===== src/rtl/decoder_scan_active_low.sv =====
// ============================================================================
// Module  : decoder_scan_active_low
// Brief   : Registered active-low one-hot decoder, direct or auto-scan,
//           with break-before-make blanking between selects.
// Revision: 1.0
// ============================================================================
`default_nettype none

module decoder_scan_active_low #(
    parameter int SEL_W        = 3,
    parameter int DWELL_W      = 16,
    parameter int BLANK_CYCLES = 2
) (
    input  logic                 clk,
    input  logic                 rst,
    input  logic                 enable_n,
    input  logic                 mode,
    input  logic [SEL_W-1:0]     x,
    input  logic [DWELL_W-1:0]   dwell,
    input  logic [SEL_W-1:0]     last,
    output logic [2**SEL_W-1:0]  y,
    output logic [SEL_W-1:0]     sel_idx,
    output logic                 active,
    output logic                 frame_pulse
);

    localparam int N = 2**SEL_W;
    // A zero-cycle blank never reaches S_BLANK, but the counter still needs one bit.
    localparam int c_bcnt_w = (BLANK_CYCLES > 0) ? $clog2(BLANK_CYCLES + 1) : 1;
    localparam logic [c_bcnt_w-1:0] c_bcnt_last =
        c_bcnt_w'((BLANK_CYCLES > 0) ? BLANK_CYCLES - 1 : 0);

    typedef enum logic [1:0] {
        S_IDLE   = 2'd0,
        S_ACTIVE = 2'd1,
        S_BLANK  = 2'd2
    } state_t;

    state_t                state_q, state_d;
    logic [SEL_W-1:0]      sel_idx_q, sel_idx_d;
    logic [N-1:0]          y_q, y_d;
    logic                  active_q, active_d;
    logic                  frame_pulse_q, frame_pulse_d;
    logic [DWELL_W-1:0]    cnt_q, cnt_d;
    logic [DWELL_W-1:0]    dwell_q, dwell_d;
    logic                  mode_ent_q, mode_ent_d;
    logic [c_bcnt_w-1:0]   bcnt_q, bcnt_d;

    logic [SEL_W-1:0]      w_scan_nxt;
    logic [SEL_W-1:0]      w_nxt;
    logic                  w_enter;
    logic [SEL_W-1:0]      w_enter_idx;
    logic                  w_leave;
    logic [N-1:0]          w_onehot;

    always_comb begin
        state_d       = state_q;
        sel_idx_d     = sel_idx_q;
        cnt_d         = cnt_q;
        dwell_d       = dwell_q;
        mode_ent_d    = mode_ent_q;
        bcnt_d        = bcnt_q;
        frame_pulse_d = 1'b0;
        w_enter       = 1'b0;
        w_leave       = 1'b0;

        // >= rather than == so a lowered 'last' wraps instead of running to N-1.
        w_scan_nxt  = (sel_idx_q >= last) ? '0 : sel_idx_q + SEL_W'(1);
        w_nxt       = mode ? w_scan_nxt : x;
        w_enter_idx = w_nxt;

        if (enable_n) begin
            state_d   = S_IDLE;
            sel_idx_d = '0;
            cnt_d     = '0;
            bcnt_d    = '0;
        end else begin
            case (state_q)
                S_IDLE: begin
                    w_enter     = 1'b1;
                    w_enter_idx = mode ? '0 : x;
                end
                S_ACTIVE: begin
                    w_leave = (mode != mode_ent_q) ||
                              (mode_ent_q ? (cnt_q == dwell_q) : (x != sel_idx_q));
                    if (w_leave) begin
                        if (BLANK_CYCLES > 0) begin
                            state_d = S_BLANK;
                            bcnt_d  = '0;
                        end else begin
                            w_enter = 1'b1;
                        end
                    end else if (mode_ent_q) begin
                        cnt_d = cnt_q + DWELL_W'(1);
                    end
                end
                S_BLANK: begin
                    if (bcnt_q == c_bcnt_last) begin
                        w_enter = 1'b1;
                    end else begin
                        bcnt_d = bcnt_q + c_bcnt_w'(1);
                    end
                end
                default: state_d = S_IDLE;
            endcase
        end

        if (w_enter) begin
            state_d       = S_ACTIVE;
            sel_idx_d     = w_enter_idx;
            cnt_d         = '0;
            dwell_d       = dwell;
            mode_ent_d    = mode;
            frame_pulse_d = mode && (w_enter_idx == '0);
        end

        w_onehot = {{(N-1){1'b0}}, 1'b1} << sel_idx_d;
        active_d = (state_d == S_ACTIVE);
        y_d      = active_d ? ~w_onehot : '1;
    end

    always_ff @(posedge clk or posedge rst) begin
        if (rst) begin
            state_q       <= S_IDLE;
            sel_idx_q     <= '0;
            y_q           <= '1;
            active_q      <= 1'b0;
            frame_pulse_q <= 1'b0;
            cnt_q         <= '0;
            dwell_q       <= '0;
            mode_ent_q    <= 1'b0;
            bcnt_q        <= '0;
        end else begin
            state_q       <= state_d;
            sel_idx_q     <= sel_idx_d;
            y_q           <= y_d;
            active_q      <= active_d;
            frame_pulse_q <= frame_pulse_d;
            cnt_q         <= cnt_d;
            dwell_q       <= dwell_d;
            mode_ent_q    <= mode_ent_d;
            bcnt_q        <= bcnt_d;
        end
    end

    assign y           = y_q;
    assign sel_idx     = sel_idx_q;
    assign active      = active_q;
    assign frame_pulse = frame_pulse_q;

endmodule

`default_nettype wire

===== config.mk =====
export PLATFORM = asap7
export DESIGN_NAME = decoder_scan_active_low
export DESIGN_NICKNAME = d
export VERILOG_FILES = /design/src/rtl/decoder_scan_active_low.sv
export SDC_FILE = /design/constraint.sdc
export NUM_CORES = 1
export LEC_CHECK = 0
export ABC_AREA = 1
export BUFFER_PORTS_ARGS = -buffer_cell BUFx3_ASAP7_75t_R
export CORE_MARGIN = 1
export CORE_UTILIZATION = 59
export CORNER = WC
export DETAILED_ROUTE_END_ITERATION = 16
export HOLD_SLACK_MARGIN = 15.0
export PLACE_DENSITY_LB_ADDON = 0.3
export SLEW_MARGIN = 30
export SYNTH_ARGS = -nofsm -noshare
export SYNTH_HDL_FRONTEND = slang
export SYNTH_SLANG_ARGS = --single-unit

===== constraint.sdc =====
# times in ps, capacitances in fF
create_clock -name clk -period 530 [get_ports clk]
set_input_delay 26.5 -clock clk [delete_from_list [all_inputs] [get_ports clk]]
set_output_delay 26.5 -clock clk [all_outputs]
set_load 5 [all_outputs]

* After elaboration in Yosys (flattened, before gate mapping)
Index checks and enable logic that the tools add are counted.
** Storage, ports and cells
- Register bits :: 50
- Bits in latches :: 0
- Bits in writable memories :: 0
- Memory bits (read-only) :: 0
- Input bits :: 26
- Output and inout bits :: 13
- Logic and storage cells :: 61
- Memories :: 0
** Cells by class
- Add/subtract/negate cells :: 3
- Multipliers :: 0
- Divide/modulo/power cells :: 0
- $lt $le $gt $ge :: 1
- Equal/unequal tests :: 10
- Shifts and indexed selects :: 1
- Mux-type cells :: 26
- Bitwise gates (word level) :: 1
- Reductions and logical operators :: 10
** Operators with widths (count)
- 2-to-1 mux 16 bit :: 5
- 2-to-1 mux 3 bit :: 7
- adder 16 x 1 -> 16 bit (second input constant) :: 1
- == test 16 bit :: 1
- 2-to-1 mux 2 bit :: 6
- inequality test 3 bit (second input constant) :: 3
- nonzero test 3 bit :: 3
- 2-to-1 mux 8 bit :: 1
- inverter 8 bit :: 1
- one-hot mux 2 bit (2 select lines) :: 2
- << shifter 1 x 3 -> 8 bit (first input constant) :: 1
- == test 2 x 1 -> 1 bit (second input constant) :: 3
- AND reduction 3 bit :: 2
- 2-to-1 mux 1 bit :: 4
- adder 3 x 1 -> 3 bit (second input constant) :: 1
- greater-or-equal comparator 3 bit :: 1
- logical NOT 3 bit :: 1
- inequality test 3 bit :: 1
- adder 2 x 1 -> 2 bit (second input constant) :: 1
- == test 2 bit (second input constant) :: 1
- logical NOT 2 bit :: 1
- one-hot mux 1 bit (2 select lines) :: 1
- OR reduction 2 bit :: 1
- logical AND 1 bit :: 1
- 2 further kinds :: 2

* Logic depth before layout (Yosys ltp)
Gate-level depths: netlist of the first run.
- Depth after elaboration :: 9
- Mapped depth :: 11
- Mapped depth without buffers :: 10

* Least setup slack after synthesis of the first run
OpenSTA, ideal clock, no wires.
- Path kind :: reg-to-reg
- Start :: register active (netlist name)
- End :: register cnt_q[11]
- Library setup time :: 39.3 ps
- Arrival :: 439.2 ps
- Required time :: 490.7 ps
- Slack :: 51.5 ps
- Stages on the path, launching flop included :: 11
- Path buffers :: 1
- Period minus slack after synthesis :: 478.5 ps
- Path through :: DFFASRHQNx1 -> INVx4 -> NOR2x2 -> INVx2 -> NOR2x2 -> NOR2x2 -> INVx4 -> AOI21x1 -> INVx4 -> BUFx12f -> AOI22x1
** RTL lines
- to (signal assigned) :: line 139 : cnt_q <= cnt_d;
- to (decl) :: line 44 : logic [DWELL_W-1:0] cnt_q, cnt_d;

* Final worst setup path of the first run
- Start :: register cnt_q[0]
- End :: register cnt_q[12]
** Between the ends
- Longest elaborated chain between the ends :: 6
- Elaborated cells on any way between the ends :: 11
- Classes of those cells :: add/sub: 1; eq/ne: 2; mux: 6; reduce/logical: 2
** RTL lines
- adder 16 x 1 -> 16 bit :: line 94 : cnt_d = cnt_q + DWELL_W'(1);
- 2-to-1 mux 16 bit :: line 93 : end else if (mode_ent_q) begin
- 2-to-1 mux 16 bit :: line 86 : if (w_leave) begin
- 2-to-1 mux 16 bit :: line 78 : case (state_q)
- 2-to-1 mux 16 bit :: line 72 : if (enable_n) begin
- 2-to-1 mux 16 bit :: line 108 : if (w_enter) begin
Parallel ways exist; a longest one is shown, timed or not. The select of a mux whose other input is x is not followed.
A chain may end at the register's enable or synchronous reset.

==> out/summary.txt, run 1 <==
Outcome: finished clean
Area leader, netlist: DFFASRHQNx1
Maximum vdd drop: 1.76 mV
Synth area leaders: DFFASRHQNx1 39%, XOR2x2 9.1%, NOR2x1 7.7%
Final Slew Violations: 0
Fin crit share: 95.6%
Slowest stage delay, CP: 150 ps
Die width: 11.0 um
Vias in the first global route: 3093
Yosys synthesis warning count: 1
Clk root buf: BUFx2
Final worst path period need: 507 ps
DP HPWL: 584 um
Critical R2R Capture: cnt_q[12]
Netlist Area Pre-Place: 47.5 um2
Crit Path Class: reg2reg
Layout cell share with drive strength beyond 1: 40.6%
Final Setup Violations: 0
WP data required: 591 ps
DRC Markers: 0
Worst reg-to-reg setup slack: 23 ps
Die area: 120 um2
H-tree depth: 2
Most frequent cells in the layout: 78 x BUFx2, 49 x DFFASRHQNx1, 49 x TIEHIx1
DIE HEIGHT: 11.0 um
Min-Delay Path Class: in2reg
Number of max-cap violations: 0
CP Cell Sequence: NOR2x2 > NAND3x1 > NOR2x1 > NAND3x1 > NOR2x2 > AO21x1 > AO21x1 > OAI21x1
Most common cell after layout, fill and taps aside: BUFx2
Tightest Pin Transition: 185 ps
Synthesized area per cell: 0.147 um2
Slowest CP cell: DFFASRHQNx1
Pre-CTS setup slack: 33.4 ps
Mapped Cells: 322
Final Worst Setup Slack: 23.1 ps
Crit path buf inv count: 0
IO Pins: 39
Fmax: 1970 MHz
Worst setup path end: cnt_q[12]
Post-CTS setup buffer count: 0
Antenna Violating Nets Remaining: 0
Seq/Total Area, Yosys: 39.1%
ANT cells: 0
Gr usage total: 8.77%
Synthesized flop and latch total: 49
Crit path from: cnt_q[0]
First-pass GRT wire length: 1.39 mm
CP max FO: 8
Slew HR: 42.3%
Distinct cells, synth: 31
Via density per instance: 5.97
Worst setup SP type: flip-flop
Largest net degree at the start of global routing: 30
Core area: 77.0 um2
Crit. path cell count: 8
Total power: 0.283 mW
Util after Layout: 77.4%
CP endpoint kind: flip-flop
Worst R2R Path Depth: 8
Clk buf depth: 2
Yosys top cell area share: 39.1%
Final WL: 826 um
DR iter-0 viols: 47
Site Rows: 32
GPL Wtd Cong: 0.535
PortBufs: 38
Delay-heaviest family, CP: simple AND/OR/NAND/NOR gates
Hold_ws: 20.0 ps
Setup TNS: 0 ps
Max Clock Skew: 11.7 ps
Initial Utilization: 61.7%
LEAKAGE: 584 nW
Area Overhead vs Synth: 25.5%
Inserted Clock Buffers: 5
Grt total ovfl: 0
Later-pin clock latency in the skew report: 88 ps
Final hold vios: 0
Pwr dens: 4740 mW/mm2
Clock-pin transition on the worst setup and hold timing paths: 67 ps
Initial DRT Pass Iterations: 3
TritonCTS clock tree: built
Final nets: 503
Total number of vias: 3237
CTS Sinks: 49
Crit path arrival time: 568 ps
WL/cell: 1.52 um
Worst r2r src: cnt_q[0]
RSZ-0062 raised after global routing: false
[cell usage after synthesis, drive strengths merged]
cell,instances
DFFASRHQN,49
NOR2,49
INV,43
NAND2,31
XOR2,27
AO21,25
XNOR2,18
BUF,14
NAND3,14
AND2,11
OAI22,11
AOI21,8
OAI21,6
AOI22,5
AND3,3
AND4,3
NOR3,1
OA21,1
OR2,1
OR3,1
TIEHI,1
[kinds of logic after synthesis]
kind of cell	count (synthesis)	share of synthesized area, %
compound gates	56	13.2
xor+xnor	45	15.3
buf+inv	57	7.80
flops	49	39.1
other cells	1	0.0921
simple gates	114	24.5
[report_power, final]
group / leakage, nW / total, mW / internal, mW / switching (mW)
combinational: 465 / 0.139 / 0.0718 / 0.0663
clock: 10.5 / 0.0422 / 0.0142 / 0.0281
sequential: 109 / 0.102 / 0.0835 / 0.0182
total: 584 / 0.283 / 0.169 / 0.113
[flip-flops by register name, summed over array words and instances, names as in the netlist]
signal,count
sel_idx,3
active,1
frame_pulse,1
cnt_q,16
y,8
state_q,1
dwell_q,16
bcnt_q,2
mode_ent_q,1
[worst min-delay path by stage]
stage / start / endpoint / slack [ps] / cells after the start
after global placement: dwell[0] / dwell_q[0] / 61 / 2
after detailed placement: dwell[0] / dwell_q[0] / 61 / 2
after floorplan: dwell[0] / dwell_q[0] / 37 / 1
after global routing: last[0] / sel_idx[0] / 18 / 5
final: last[0] / sel_idx[0] / 20 / 5
after CTS: last[0] / sel_idx[0] / 16 / 5
[layer usage]
layer  wire [um]  GRT usage [%]
M7             0              0
M6             0              0
M5            27           2.67
M4            51           1.85
M3           460           19.4
M2           288           18.4
[what timing repair did]
action	CTS	global route
gates resized for setup	0	1
endpoints found under the hold margin	55	4
endpoints found under the setup margin	0	3
hold buffers	63	2
[stage by stage]
step	cell area [um2]	instances
6_report	59.6	542
5_1_grt	59.6	542
4_1_cts	59.1	538
3_5_place_dp	53.8	467
3_3_place_gp	53.8	467
2_1_floorplan	49.6	370
[tightest hold or removal path, stage by stage]
cell     delay [ps]
BUFx3            22
AOI22x1          14
OAI22x1          24
AOI21x1          28
OAI22x1          23
[cell type report]
class                   count  area (um2)
inverters                  43        2.07
fillers                   392        17.4
tie cells                  49        2.14
clock inverters             2       0.160
flip-flops and latches     49        18.6
multi-input cells         215        25.2
well taps                  64        1.87
repair buffers            114        9.08
clock buffers               6       0.539
(Power assumes the default switching activity.)
==> run 2: changes to the inputs <==
--- a/config.mk
+++ b/config.mk
@@ -8,7 +8,7 @@
 export ABC_AREA = 1
 export BUFFER_PORTS_ARGS = -buffer_cell BUFx3_ASAP7_75t_R
 export CORE_MARGIN = 1
-export CORE_UTILIZATION = 59
+export CORE_UTILIZATION = 38
 export CORNER = WC
 export DETAILED_ROUTE_END_ITERATION = 16
 export HOLD_SLACK_MARGIN = 15.0
==> out/summary.txt, run 2 (synthesis results as in run 1) <==
Gr usage total: 5.75% (-3.0 points)
PortBufs: 38 (unchanged)
Initial Utilization: 38.6% (-23 points)
Worst R2R Path Depth: 8 (unchanged)
LEAKAGE: 585 nW (about the same)
Slew HR: 44.0% (+1.7 points)
DRC Markers: 0 (unchanged)
Dpl cell area: 54.3 um2 (+0.98%)
Final WL: 769 um (-6.9%)
Final Worst Setup Slack: 27.6 ps (+4.47 ps)
Total number of vias: 3063 (-5.4%)
Post-CTS sizing: 0 (unchanged)
Later-pin clock latency in the skew report: 85 ps (-3 ps)
Most common cell after layout, fill and taps aside: BUFx2
Crit path arrival time: 555 ps (-12 ps)
Final Slew Violations: 0 (unchanged)
Clk buf depth: 2 (unchanged)
GPL Wtd Cong: 0.550 (+2.9%)
Die area: 174 um2 (+44%)
CP max FO: 8 (unchanged)
Worst setup SP type: flip-flop
RSZ-0062 raised after global routing: false
DR iter-0 viols: 38 (-19%)
Final worst path period need: 502 ps (-4.47 ps)
Final hold vios: 0 (unchanged)
CP endpoint kind: flip-flop
Clock-pin transition on the worst setup and hold timing paths: 43 ps (-24 ps)
Number of max-cap violations: 0 (unchanged)
Die width: 13.2 um (+20%)
Tightest Pin Transition: 179 ps (-5.42 ps)
Site Rows: 41 (+28%)
Min-Delay Path Class: in2reg
Pwr dens: 4810 mW/mm2 (+1.4%)
Layout filler cell count: 647 (+65%)
Setup TNS: 0 ps (unchanged)
Antenna Violating Nets Remaining: 0 (unchanged)
IO Pins: 39 (unchanged)
WP data required: 583 ps (-8 ps)
Pre-CTS setup slack: 32.9 ps (-0.515 ps)
Max Clock Skew: 5.63 ps (-6.09 ps)
Vias in the first global route: 3112 (+0.61%)
Number of instances in the placed design: 484 (+3.6%)
Via density per instance: 5.53 (-7.4%)
H-tree depth: 2 (unchanged)
Fmax: 1990 MHz (+0.89%)
Layout cell share with drive strength beyond 1: 39.8% (-0.76 points)
Hold_ws: 18.2 ps (-1.79 ps)
Clk root buf: BUFx4
Total power: 0.288 mW (+2.0%)
DIE HEIGHT: 13.2 um (+20%)
DP HPWL: 576 um (-1.5%)
Largest net degree at the start of global routing: 37 (+23%)
Fin crit share: 94.8% (-0.84 points)
Outcome: finished clean
Core area: 123 um2 (+60%)
Most frequent cells in the layout: 67 x BUFx2, 49 x DFFASRHQNx1, 49 x TIEHIx1
Non-filler cells, final: 554 (+2.2%)
Initial DRT Pass Iterations: 3 (unchanged)
First-pass GRT wire length: 1.34 mm (-3.5%)
Final nets: 497 (-1.2%)
Crit Path Class: reg2reg
Final instance area: 60.0 um2 (+0.61%)
Util after Layout: 48.7% (-29 points)
Final Setup Violations: 0 (unchanged)
Area Overhead vs Synth: 26.3%
WL/cell: 1.39 um (-8.9%)
Hold Path Depth: 4 (-1)
Maximum vdd drop: 2.34 mV (+33%)
ANT cells: 0 (unchanged)
CTS Sinks: 49 (unchanged)
TritonCTS clock tree: built
Grt total ovfl: 0 (unchanged)
Inserted Clock Buffers: 5 (unchanged)
-- run 2: repair_timing --
action                    in CTS  in global routing
hold endpoints to repair      53                  4
hold buffers                  59                  1
setup buffers                  0                  0
-- run 2: final timing paths --
path	from	endpoint	slack [ps]
setup / recovery	cnt_q[0]	cnt_q[13]	28
hold / removal	dwell[10]	dwell_q[10]	18
setup reg to reg	cnt_q[0]	cnt_q[13]	28
hold reg to reg	bcnt_q[1]	bcnt_q[1]	82
max in group asynchronous	rst	dwell_q[10]	342
min in group asynchronous	rst	sel_idx[0]	20
-- run 2: per-layer routing --
layer,up-vias,part of all wire (%),wire [um],track usage (%)
M7,-,0,0,0
M6,0,0,0,0
M5,0,4.8,37,2.41
M4,31,3.8,29,1.20
M3,85,52,397,12.2
M2,1699,40,305,12.2
M1,1248,-,-,-
-- run 2: layout make-up --
class,count,area [um2],area share (%)
clock buffer,6,0.714,1.19
clock inverter,2,0.204,0.340
inverter,43,2.07,3.45
multi-input combinational,215,25.2,42.0
sequential,49,18.6,31.0
tap,82,2.39,3.99
tie,49,2.14,3.57
timing repair buffer,108,8.70,14.5
-- run 2: power by group --
part,internal (mW),total [mW],switching (mW)
sequential,0.0835,0.102,0.0185
combinational,0.0709,0.135,0.0641
clock,0.0215,0.0508,0.0292
-- run 2: worst max-delay path, cell delays in order (launching register included) --
cell,delay (ps)
DFFASRHQNx1,143
NOR2x2,52
NAND3x1,52
NOR2x1,43
NAND3x1,45
NOR2x2,42
NAND2x1,26
XOR2x2,45
OAI22x1,20
